$ cat config.mk
export PLATFORM = ihp-sg13g2
export DESIGN_NAME = wb_arbiter2
export DESIGN_NICKNAME = d
export VERILOG_FILES = /design/src/rtl/wb_arbiter2_pkg.sv /design/src/rtl/wb_rr_pick2.sv /design/src/rtl/wb_arbiter2.sv
export SDC_FILE = /design/constraint.sdc
export NUM_CORES = 1
export LEC_CHECK = 0
export BUFFER_PORTS_ARGS = -buffer_cell sg13g2_buf_4
export CELL_PAD_IN_SITES_DETAIL_PLACEMENT = 1
export CELL_PAD_IN_SITES_GLOBAL_PLACEMENT = 2
export CORE_MARGIN = 17
export CORE_UTILIZATION = 14
export CTS_CLUSTER_SIZE = 6
export DETAILED_ROUTE_END_ITERATION = 8
export PLACE_DENSITY_LB_ADDON = 0.1
export RECOVER_POWER = 100
export SLEW_MARGIN = 20
export SYNTH_ARGS = -nofsm -noshare
export SYNTH_HDL_FRONTEND = slang
export SYNTH_SLANG_ARGS = --single-unit
$ cat constraint.sdc
create_clock -name i_clk -period 1.5 [get_ports i_clk]
set_input_delay 0.15 -clock i_clk [delete_from_list [all_inputs] [get_ports i_clk]]
set_output_delay 0.15 -clock i_clk [all_outputs]
set_load 0.01 [all_outputs]
$ cat src/rtl/wb_arbiter2_pkg.sv
// Shared types for the two-master Wishbone arbiter: FSM state, bundled
// master request, and the state-to-one-hot owner helper.
package wb_arbiter2_pkg;

  typedef enum logic [1:0] {
    ST_IDLE = 2'd0,
    ST_OWN0 = 2'd1,
    ST_OWN1 = 2'd2
  } state_e;

  typedef struct packed {
    logic        cyc;
    logic        stb;
    logic        we;
    logic [31:0] addr;
    logic [31:0] data;
    logic [3:0]  sel;
  } wb_req_t;

  function automatic logic [1:0] owner_onehot(input state_e s);
    case (s)
      ST_OWN0: owner_onehot = 2'b01;
      ST_OWN1: owner_onehot = 2'b10;
      default: owner_onehot = 2'b00;
    endcase
  endfunction

endpackage

$ cat src/rtl/wb_rr_pick2.sv
// Two-way round-robin pick: on a tie the master not granted last wins.
module wb_rr_pick2 (
  input  logic [1:0] req_i,
  input  logic       last_i,
  output logic       vld_o,
  output logic       gnt_o
);

  assign vld_o = |req_i;
  assign gnt_o = (&req_i) ? ~last_i : req_i[1];

endmodule

$ cat src/rtl/wb_arbiter2.sv
// Two-master Wishbone pipelined arbiter onto one shared slave, with an
// outstanding-strobe limit and a no-ack watchdog that forces an err.
module wb_arbiter2
  import wb_arbiter2_pkg::*;
#(
  parameter int MAX_OUTST = 3,
  parameter int TIMEOUT   = 255
) (
  input  logic        i_clk,
  input  logic        i_rst,
  input  logic        i_m0_cyc,
  input  logic        i_m0_stb,
  input  logic        i_m0_we,
  input  logic [31:0] i_m0_addr,
  input  logic [31:0] i_m0_data,
  input  logic [3:0]  i_m0_sel,
  output logic        o_m0_ack,
  output logic        o_m0_err,
  output logic        o_m0_stall,
  output logic [31:0] o_m0_data,
  input  logic        i_m1_cyc,
  input  logic        i_m1_stb,
  input  logic        i_m1_we,
  input  logic [31:0] i_m1_addr,
  input  logic [31:0] i_m1_data,
  input  logic [3:0]  i_m1_sel,
  output logic        o_m1_ack,
  output logic        o_m1_err,
  output logic        o_m1_stall,
  output logic [31:0] o_m1_data,
  output logic        o_s_cyc,
  output logic        o_s_stb,
  output logic        o_s_we,
  output logic [31:0] o_s_addr,
  output logic [31:0] o_s_data,
  output logic [3:0]  o_s_sel,
  input  logic        i_s_ack,
  input  logic        i_s_err,
  input  logic        i_s_stall,
  input  logic [31:0] i_s_data,
  output logic [1:0]  o_owner
);

  localparam logic [2:0] MAX_C = 3'(MAX_OUTST);
  localparam int WDW = (TIMEOUT < 2) ? 1 : $clog2(TIMEOUT);
  localparam logic [WDW-1:0] WD_LAST = WDW'((TIMEOUT == 0) ? 0 : TIMEOUT - 1);

  wb_req_t m0_req, m1_req, own_req;
  state_e  state_q, state_d;
  logic    last_q;
  logic [2:0]     outst_q, outst_d;
  logic [WDW-1:0] wd_q, wd_d;
  logic [1:0]     owner_q;
  logic own0, own1, below_max, accept, resp, wd_fire, pick_vld, pick_gnt;

  assign m0_req = '{cyc: i_m0_cyc, stb: i_m0_stb, we: i_m0_we,
                    addr: i_m0_addr, data: i_m0_data, sel: i_m0_sel};
  assign m1_req = '{cyc: i_m1_cyc, stb: i_m1_stb, we: i_m1_we,
                    addr: i_m1_addr, data: i_m1_data, sel: i_m1_sel};

  assign own0      = (state_q == ST_OWN0);
  assign own1      = (state_q == ST_OWN1);
  assign own_req   = own0 ? m0_req : (own1 ? m1_req : '0);
  assign below_max = (outst_q < MAX_C);

  assign o_s_cyc  = own_req.cyc;
  assign o_s_stb  = own_req.cyc & own_req.stb & below_max;
  assign o_s_we   = own_req.we;
  assign o_s_addr = own_req.addr;
  assign o_s_data = own_req.data;
  assign o_s_sel  = own_req.sel;

  // Responses with nothing in flight are stale (e.g. from a previous owner).
  assign accept  = o_s_stb & ~i_s_stall;
  assign resp    = (i_s_ack | i_s_err) & ((outst_q != 3'd0) | accept);
  assign wd_fire = (TIMEOUT != 0) && (outst_q != 3'd0) && !resp && (wd_q == WD_LAST);

  assign o_m0_ack   = own0 & resp & i_s_ack;
  assign o_m1_ack   = own1 & resp & i_s_ack;
  assign o_m0_err   = own0 & ((resp & i_s_err) | wd_fire);
  assign o_m1_err   = own1 & ((resp & i_s_err) | wd_fire);
  assign o_m0_stall = ~(own0 & ~i_s_stall & below_max);
  assign o_m1_stall = ~(own1 & ~i_s_stall & below_max);
  assign o_m0_data  = own0 ? i_s_data : '0;
  assign o_m1_data  = own1 ? i_s_data : '0;
  assign o_owner    = owner_q;

  wb_rr_pick2 u_pick (
    .req_i  ({i_m1_cyc, i_m0_cyc}),
    .last_i (last_q),
    .vld_o  (pick_vld),
    .gnt_o  (pick_gnt)
  );

  always_comb begin
    state_d = state_q;
    case (state_q)
      ST_IDLE: if (pick_vld) state_d = pick_gnt ? ST_OWN1 : ST_OWN0;
      ST_OWN0: if (!i_m0_cyc) state_d = i_m1_cyc ? ST_OWN1 : ST_IDLE;
      ST_OWN1: if (!i_m1_cyc) state_d = i_m0_cyc ? ST_OWN0 : ST_IDLE;
      default: state_d = ST_IDLE;
    endcase
  end

  always_comb begin
    outst_d = outst_q;
    if (accept && !resp && below_max)          outst_d = outst_q + 3'd1;
    else if (!accept && resp && outst_q != 3'd0) outst_d = outst_q - 3'd1;

    wd_d = (outst_q != 3'd0 && !resp) ? wd_q + 1'b1 : '0;

    if (wd_fire) begin
      outst_d = accept ? 3'd1 : 3'd0;
      wd_d    = '0;
    end
    // Any ownership change abandons whatever the old owner had in flight.
    if (state_d != state_q) begin
      outst_d = '0;
      wd_d    = '0;
    end
  end

  always_ff @(posedge i_clk or posedge i_rst) begin
    if (i_rst) begin
      state_q <= ST_IDLE;
      last_q  <= 1'b1;
      outst_q <= '0;
      wd_q    <= '0;
      owner_q <= '0;
    end else begin
      state_q <= state_d;
      outst_q <= outst_d;
      wd_q    <= wd_d;
      owner_q <= owner_onehot(state_d);
      if (state_d == ST_OWN0)      last_q <= 1'b0;
      else if (state_d == ST_OWN1) last_q <= 1'b1;
    end
  end

endmodule

==> flow_metrics.py, run 1 <==
metrics = {
    "pwr": {
        "power.leakage_nw": 983,
        "p_total_w": 0.00212,
        "p_per_area_nw_per_um2": 279,
        "peakVddDrop_v": 0.00379,
    },
    "timing": {
        "slew_headroom_pct": 87.0,
        "rsz0062_at_grt": "false",
        "timing.final.max_slew_violations": 0,
        "finalSetupViolations": 0,
        "fin_ws_ns": 0.126,
        "max_freq_ghz": 0.728,
        "setup_tns_ns": 0,
        "period_minus_slack_ns": 1.37,
        "hold_viol": 0,
        "fin_crit_sh_pct": 91.6,
        "fin_skew_ns": 0.000428,
        "drv_fanout": 0,
        "worst_pin_slew_ns": 0.326,
    },
    "clock_tree": {
        "clk_pin_slew_ns": 0.03,
        "ctsHtreeMaxLevel": 1,
        "cts_sinks": 14,
        "cts-buffers-inserted": 3,
        "cts_tree": "done",
        "clk_latency_ns": 0.13,
        "cts.path.max_buffers": 2,
        "postCtsHoldBufs": 0,
        "cts-root-buf": "buf_8",
    },
    "die": {
        "die_y_um": 190,
        "start_util_pct": 14.5,
        "num_rows": 40,
        "core_sq_um": 23500,
        "io_pins": 322,
        "dieArea_sq_um": 36200,
        "n_tap_cell": 0,
        "chipWidth_um": 190,
    },
    "cells_and_area": {
        "diodes": 0,
        "fillers": 1868,
        "layout.cells.non_filler": 671,
        "synthToLayoutAreaGrowth_pct": 123,
        "nets": 852,
        "final_layout_size_suffix_gt1_share_pct": 36.5,
        "finish.utilization_pct": 32.4,
    },
    "synthesis": {
        "ys_top_cells_by_area": "a22oi_1, dfrbpq_1, and2_1",
        "synth_most_common_cell": "inv_1",
        "yosysTopAreaCell": "a22oi_1",
        "yosys_warnings": 1,
        "synth_nets": 509,
        "syn_inst": 330,
        "synth_seq_cells": 14,
        "ys_top_cells_by_count": "inv_1, a22oi_1, and2_1",
        "postSynthAreaPerCell_sq_um": 10.3,
        "synth_flop_cell": "dfrbpq_1",
        "yosysSeqAreaShare_pct": 20.1,
        "synth.distinct_cells": 26,
        "synth_area_sq_um": 3410,
        "synth_top_area_share_pct": 22.9,
    },
    "global_route": {
        "use_metal3_pct": 12.7,
        "gr-usage-metal4_pct": 0,
        "track_usage_pct": 8.01,
        "metal2_usage_pct": 20.2,
        "grt_max_degree": 9,
        "grt_pass1_wl_um": 31600,
        "grt_pass1_vias": 3659,
        "antenna_found_initial": 0,
        "grt_busiest_layer": "Metal2",
        "gr-total-overflow": 0,
    },
    "route": {
        "wl_um": 22500,
        "drt_iter0_markers": 135,
        "routedWlPerCell_um": 33.6,
        "firstDrtPassIters": 4,
        "num_vias": 3359,
        "route.detailed.drc": 0,
        "postRouteAntennaNets": 0,
        "vias_per_cell": 5.01,
    },
    "critical_path": {
        "r2r_slack_ns": 0.28,
        "cp.arrival_ns": 1.22,
        "required_ns": 1.35,
        "crit_path_cell_trace": "nor2b_1 -> buf_1 -> buf_2 -> buf_1 -> a22oi_1 -> inv_1 -> buf_1",
        "crit_family": "buffers and inverters",
        "cp-end-kind": "output pin",
        "startpoint_type": "register",
        "worst_path_max_delay_cell": "dfrbpq_1",
        "cp_max_fo": 7,
        "cp_slowest_stage_delay_ns": 0.19,
        "r2r_start": "o_owner[1]",
        "r2r-end": "outst_q[2]",
        "worst_r2r_path_depth": 8,
        "path_buf_inv": 5,
        "crit_type": "reg -> out",
        "crit_path_frequent_cell": "buf_1",
    },
    "place": {
        "gp_congestion": 0.597,
        "io_buffer_count": 321,
        "dp_hpwl_um": 21000,
        "dp_cells": 667,
        "place_ws_ns": 0.164,
    },
    "status": {
        "outcome": "complete, no violations",
    },
    "flow_run": {
        "cap_violations": 0,
    },
    "hold_path": {
        "hold_start": "i_m0_cyc",
        "hold_class": "in -> reg",
        "hold-path-endpoint": "state_q[0]",
        "hold_depth": 2,
    },
}
## sequential cells by signal, indices dropped and copies added (netlist names)
register / count
last_q: 1
state_q: 1
o_owner: 1
outst_q: 3
wd_q: 8
## power breakdown
| group | switching [W] | internal [W] |
|---|---|---|
| combinational | 0.000670 | 0.000691 |
| clock | 0.0000818 | 0.000148 |
| sequential | 0.00000697 | 0.000526 |
| total | 0.000759 | 0.00136 |
## area by class of cell
class	instances	area (sq um)	share of cell area, %
sequential	14	686	9.00
inverter	75	408	5.36
timing repair buffer	364	4330	56.8
multi-input combinational	215	2120	27.9
clock buffer	3	70.8	0.929
## routing by layer
layer	vias to the layer above	wire [um]
Metal1	1768	-
Metal2	1555	12100
Metal3	36	9990
Metal4	0	475
Metal5	-	0
## metrics by stage
| step | hold WS (ns) | cell area (sq um) |
|---|---|---|
| floorplan | 0.241 | 3410 |
| global placement | 0.314 | 8190 |
| detailed placement | 0.316 | 8190 |
| CTS | 0.205 | 8260 |
| global route | 0.209 | 7620 |
| finish | 0.210 | 7620 |
## worst max-delay path by stage
stage / startpoint / slack, ns / to / cells past startpoint
finish: state_q[0] / 0.13 / o_s_addr[7] / 7
global route: o_owner[1] / 0.004 / o_s_data[20] / 7
CTS: state_q[0] / 0.01 / o_s_addr[9] / 7
detailed placement: state_q[0] / 0.16 / o_s_addr[9] / 7
global placement: wd_q[2] / 0.23 / o_m1_err / 6
floorplan: o_owner[1] / 0.41 / o_m0_err / 7
## cell usage in the layout (no fill, tap or decap), types with 3 or more instances in the layout
master,netlist,layout
a21oi_1,6,6
a22oi_1,72,72
and2_1,68,68
buf_1,24,121
buf_2,2,14
buf_4,0,222
buf_8,0,3
dfrbpq_1,14,14
dlygate4sd2_1,0,5
inv_1,75,75
nand2_1,11,11
nand3_1,3,3
nand4_1,4,4
nor2_1,15,15
nor2b_1,7,6
nor3_1,3,4
o21ai_1,7,7
xor2_1,6,6
## cells by family after synthesis
group / synth area share, %
flops: 20.1
simple gates: 32.0
compound gates: 26.7
xor+xnor: 2.98
buf+inv: 17.6
mux: 0.532
## repair_timing
action,CTS,global route
setup buffers,0,1
setup endpoints to repair,0,53
gates resized for setup,0,13
Power figures use the tool's default switching activity.
==> inputs of run 2 (changes only) <==
Settings changed: ABC_AREA set to 1, SETUP_SLACK_MARGIN set to 0.2.
==> flow_metrics.py, run 2 <==
metrics = {
    "critical_path": {
        "worst_path_max_delay_cell": "dfrbpq_1",
        "crit_path_cell_trace": "nor2_2 -> buf_2 -> buf_4 -> buf_1 -> nand2_1 -> o21ai_1 -> dlygate4sd1_1",
        "crit_family": "buffers and inverters",
        "r2r_slack_ns": 0.24,
        "cp-end-kind": "output pin",
        "cp_slowest_stage_delay_ns": 0.21,
        "path_buf_inv": 4,
        "cp_max_fo": 8,
        "cp.arrival_ns": 1.16,
        "required_ns": 1.35,
        "startpoint_type": "register",
        "crit_type": "reg -> out",
    },
    "cells_and_area": {
        "fillers": 2156,
        "synthToLayoutAreaGrowth_pct": 123,
        "mostFrequentLayoutCells": "buf_4, inv_1, nand2_1, buf_1, nor2_1",
        "nets": 992,
        "final_layout_size_suffix_gt1_share_pct": 31.8,
        "design_area_sq_um": 8700,
        "top_register": "wd_q",
        "seq_area_sq_um": 689,
        "largest_reg_flops": 8,
        "diodes": 0,
        "final_common_cell": "buf_4",
        "multi_input_comb_area_sq_um": 2410,
        "largestRegisters": "wd_q x8, outst_q x3",
    },
    "global_route": {
        "grt_pass1_wl_um": 32900,
        "gr-total-overflow": 0,
        "grt_pass1_vias": 4055,
        "grt_max_degree": 9,
        "antenna_found_initial": 0,
        "track_usage_pct": 7.46,
    },
    "synthesis": {
        "yosysSeqAreaShare_pct": 17.6,
        "synth.distinct_cells": 20,
        "synth_flop_cell": "dfrbpq_1",
        "synth_nets": 631,
        "yosys_warnings": 1,
        "synth_area_sq_um": 3900,
        "ys_top_cells_by_area": "nand2_1, dfrbpq_1, o21ai_1",
        "synth_seq_cells": 14,
        "syn_inst": 452,
        "synth_top_area_share_pct": 18.6,
        "yosysTopAreaCell": "nand2_1",
        "synth_most_common_cell": "inv_1",
        "postSynthAreaPerCell_sq_um": 8.63,
        "ys_top_cells_by_count": "inv_1, nand2_1, nor2_1",
    },
    "hold_path": {
        "hold_class": "in -> reg",
    },
    "die": {
        "chipWidth_um": 201,
        "core_sq_um": 27100,
        "dieArea_sq_um": 40400,
        "num_rows": 43,
        "io_pins": 322,
        "start_util_pct": 14.4,
        "die_y_um": 201,
        "n_tap_cell": 0,
    },
    "timing": {
        "worst_pin_slew_ns": 0.229,
        "max_freq_ghz": 0.761,
        "rsz0062_at_grt": "true",
        "fin_crit_sh_pct": 87.6,
        "slew_headroom_pct": 90.9,
        "timing.hold.ws_ns": 0.246,
        "hold_viol": 0,
        "timing.final.max_slew_violations": 0,
        "finalSetupViolations": 0,
        "fin_skew_ns": 0.00186,
        "period_minus_slack_ns": 1.31,
        "setup_tns_ns": 0,
        "drv_fanout": 0,
    },
    "clock_tree": {
        "cts-buffers-inserted": 3,
        "cts_sinks": 14,
        "cts-root-buf": "buf_8",
        "clk_pin_slew_ns": 0.03,
        "cts.path.max_buffers": 2,
        "clk_latency_ns": 0.13,
        "cts_tree": "done",
        "ctsHtreeMaxLevel": 1,
    },
    "route": {
        "vias_per_cell": 4.58,
        "firstDrtPassIters": 4,
        "routedWlPerCell_um": 29.9,
        "wl_um": 24300,
        "num_vias": 3716,
        "drt_iter0_markers": 117,
        "postRouteAntennaNets": 0,
        "route.detailed.drc": 0,
    },
    "place": {
        "gp_congestion": 0.608,
        "dp_hpwl_um": 22500,
        "io_buffer_count": 321,
        "placed_cell_area_sq_um": 8690,
    },
    "status": {
        "outcome": "complete, no violations",
    },
    "flow_run": {
        "cap_violations": 0,
    },
    "pwr": {
        "p_per_area_nw_per_um2": 429,
        "peakVddDrop_v": 0.00587,
        "power.leakage_nw": 1130,
    },
}
## run 2: changes by cell type in the layout (fill, tap and decap cells not counted), moves of 7 or more
cell           previous run  this run
dlygate4sd2_1             5        31
and2_1                   68         0
buf_1                   121        86
a22oi_1                  72         0
o21ai_1                   7        74
inv_1                    75       120
dlygate4sd1_1             2        27
nand2_2                   0         7
buf_2                    14         7
nor2_1                   15        79
nand2_1                  11        97
## run 2: metal layers
| metal | vias up | track usage, % | wire [um] |
|---|---|---|---|
| Metal5 | - | 0 | 0 |
| Metal4 | 0 | 0 | 204 |
| Metal3 | 20 | 12.0 | 11200 |
| Metal2 | 1647 | 18.6 | 12800 |
| Metal1 | 2049 | - | - |
## run 2: final cells by class
| cell class | count | share of cell area [%] |
|---|---|---|
| Sequential cell | 14 | 7.92 |
| Clock buffer | 3 | 0.813 |
| Timing Repair Buffer | 378 | 55.8 |
| Multi-Input combinational cell | 293 | 27.7 |
| Inverter | 123 | 7.84 |
## run 2: power breakdown
| group | internal (W) | total (W) | switching (W) |
|---|---|---|---|
| combinational | 0.00134 | 0.00286 | 0.00153 |
| clock | 0.000148 | 0.000229 | 0.0000809 |
| sequential | 0.000599 | 0.000640 | 0.0000417 |
| total | 0.00208 | 0.00373 | 0.00165 |
## run 2: path summary, 6_finish.rpt
| kind | startpoint | to | cells past startpoint |
|---|---|---|---|
| setup / recovery | o_owner[1] | o_s_data[30] | 7 |
| hold / removal | i_m0_cyc | state_q[0] | 3 |
| setup reg to reg | state_q[0] | outst_q[2] | 12 |
| hold reg to reg | wd_q[0] | wd_q[0] | 1 |
| max in group asynchronous | i_rst | wd_q[2] | 3 |
| min in group asynchronous | i_rst | outst_q[1] | 2 |
## run 2: worst min-delay path, cell delays in order
cell and delay, ns:
buf_4 0.07, nand2_2 0.04, nand2_1 0.07
## run 2: kinds of logic (layout without fill, tap and decap cells)
| family | Yosys count | count (layout) | share of synthesized area [%] |
|---|---|---|---|
| buffers and inverters | 145 | 504 | 21.5 |
| XOR/XNOR | 3 | 3 | 1.12 |
| AO/OA/AOI/OAI | 79 | 79 | 18.4 |
| flip-flops | 14 | 14 | 17.6 |
| AND/OR/NAND/NOR | 211 | 211 | 41.4 |
## run 2: timing repair
item / CTS / global route
setup endpoints to repair: 115 / 101
pin swaps: 2 / 18
hold buffers: 0 / 0
resized for setup: 15 / 29
gates cloned: 0 / 0
endpoints found under the hold margin: 0 / 0
setup buffers: 4 / 14
## run 2: stage by stage
step | setup slack (ns) | total power [W] | std cells | util (%)
floorplan | 0.328 | 0.00177 | 452 | -
global placement | 0.231 | 0.00370 | 790 | 32.1
detailed placement | 0.137 | 0.00373 | 790 | 32.1
CTS | 0.202 | 0.00402 | 797 | 32.6
global route | 0.0934 | 0.00404 | 811 | 32.1
finish | 0.186 | 0.00373 | 811 | 32.1
==> inputs of run 3 (changes only) <==
Settings changed: GPL_TIMING_DRIVEN set to 0.
==> flow_metrics.py, run 3 (synthesis results as in run 2) <==
metrics = {
    "route": {
        "wl_metal3_um": 11100,
        "metal2_length_um": 14000,
        "vias_per_cell": 4.55,
        "num_vias": 3824,
        "drt_iter0_markers": 128,
        "wl_metal4_um": 155,
        "route.detailed.drc": 0,
        "wl_um": 25300,
        "postRouteAntennaNets": 0,
        "routedWlPerCell_um": 30.1,
        "firstDrtPassIters": 4,
    },
    "clock_tree": {
        "clk_latency_ns": 0.13,
        "postCtsHoldBufs": 0,
        "cts_tree": "done",
        "ctsHtreeMaxLevel": 1,
        "clk_pin_slew_ns": 0.03,
        "cts-root-buf": "buf_8",
        "cts.path.max_buffers": 2,
        "cts-buffers-inserted": 3,
        "cts_sinks": 14,
    },
    "cells_and_area": {
        "final_layout_size_suffix_gt1_share_pct": 37.7,
        "synthToLayoutAreaGrowth_pct": 143,
        "top_register": "wd_q",
        "multi_input_comb_area_sq_um": 2510,
        "final_common_cell": "buf_4",
        "layout.cells.non_filler": 841,
        "largest_reg_flops": 8,
        "mostFrequentLayoutCells": "buf_4, inv_1, nand2_1, buf_1, o21ai_1",
        "nets": 1022,
        "finish.utilization_pct": 35.1,
        "largestRegisters": "wd_q x8, outst_q x3",
        "fillers": 2153,
        "diodes": 0,
        "seq_area_sq_um": 688,
    },
    "global_route": {
        "grt_pass1_vias": 4190,
        "gr-total-overflow": 0,
        "track_usage_pct": 7.78,
        "grt_max_degree": 9,
        "grt_pass1_wl_um": 34600,
        "antenna_found_initial": 0,
    },
    "pwr": {
        "p_total_w": 0.00437,
        "p_per_area_nw_per_um2": 460,
        "peakVddDrop_v": 0.00599,
        "power.leakage_nw": 1090,
    },
    "critical_path": {
        "crit_type": "reg -> out",
        "cp.arrival_ns": 1.27,
        "cp_max_fo": 4,
        "required_ns": 1.35,
        "cp-end-kind": "output pin",
        "startpoint_type": "register",
    },
    "timing": {
        "timing.final.max_slew_violations": 0,
        "fin_crit_sh_pct": 94.5,
        "slew_headroom_pct": 91.1,
        "period_minus_slack_ns": 1.42,
        "drv_fanout": 0,
        "fin_skew_ns": 0.00181,
        "timing.hold.ws_ns": 0.292,
        "fin_ws_ns": 0.0829,
        "finalSetupViolations": 0,
        "max_freq_ghz": 0.706,
        "rsz0062_at_grt": "true",
        "worst_pin_slew_ns": 0.222,
        "hold_viol": 0,
    },
    "place": {
        "place_ws_ns": -0.292,
        "dp_cells": 797,
        "gp_congestion": 0.617,
        "io_buffer_count": 321,
        "dp_hpwl_um": 22600,
    },
    "hold_path": {
        "hold_class": "reg -> reg",
    },
    "die": {
        "dieArea_sq_um": 40400,
        "start_util_pct": 14.4,
        "num_rows": 43,
        "chipWidth_um": 201,
        "io_pins": 322,
        "die_y_um": 201,
        "core_sq_um": 27100,
        "n_tap_cell": 0,
    },
    "flow_run": {
        "cap_violations": 0,
    },
    "status": {
        "outcome": "complete, no violations",
    },
}
[run 3: changes by cell type in the layout (fill, tap and decap cells not counted), sizes merged]
cell / delta
dlygate4sd1: +8
dlygate4sd2: -13
buf: +35
[run 3: timing repair]
action / in CTS / in global routing
hold endpoints to repair: 0 / 0
endpoints found under the setup margin: 151 / 128
setup buffers: 27 / 14
pin swaps: 10 / 16
gates resized for setup: 56 / 86
[run 3: through the flow]
step                 TNS, ns  cell area (sq um)
floorplan                  0               3900
global placement       -2.09               8560
detailed placement    -17.82               8730
CTS                        0               9290
global route        -0.00629               9500
finish                     0               9500
[run 3: path summary, 6_finish.rpt]
kind                            start         end  slack, ns  depth (start not counted)
setup / recovery           o_owner[1]    o_m0_ack       0.08                          9
max in group asynchronous       i_rst     wd_q[2]       0.85                          3
min in group asynchronous       i_rst  state_q[0]       0.58                          3
hold reg to reg               wd_q[0]     wd_q[0]       0.29                          1
hold / removal                wd_q[0]     wd_q[0]       0.29                          1
setup reg to reg           o_owner[1]     wd_q[5]       0.12                          8
[run 3: layout make-up]
class | count | share of cell area (%)
inverters | 123 | 7.22
flip-flops and latches | 14 | 7.24
repair buffers | 386 | 54.8
plain buffers | 22 | 3.61
clock buffers | 3 | 0.745
multi-input cells | 293 | 26.4
[run 3: power breakdown]
| part | internal [W] | switching [W] |
|---|---|---|
| Combinational | 0.00181 | 0.00168 |
| Clock | 0.000148 | 0.0000834 |
| Sequential | 0.000597 | 0.0000434 |
| Total | 0.00256 | 0.00181 |
[run 3: worst max-delay path, stage by stage, from the launching register on]
cell and delay [ns]:
dfrbpq_1 0.23, buf_1 0.11, nand3_1 0.17, nand2_2 0.11
nand3_1 0.12, buf_1 0.10, nand2_2 0.05, nand2_2 0.07
nor2_2 0.07, buf_1 0.11
[run 3: metal layers]
layer   global-route usage, %  share of wire (%)
Metal2                   20.2                 55
Metal3                   11.8                 44
Metal4                  0.122               0.61
Metal5                      0                  0
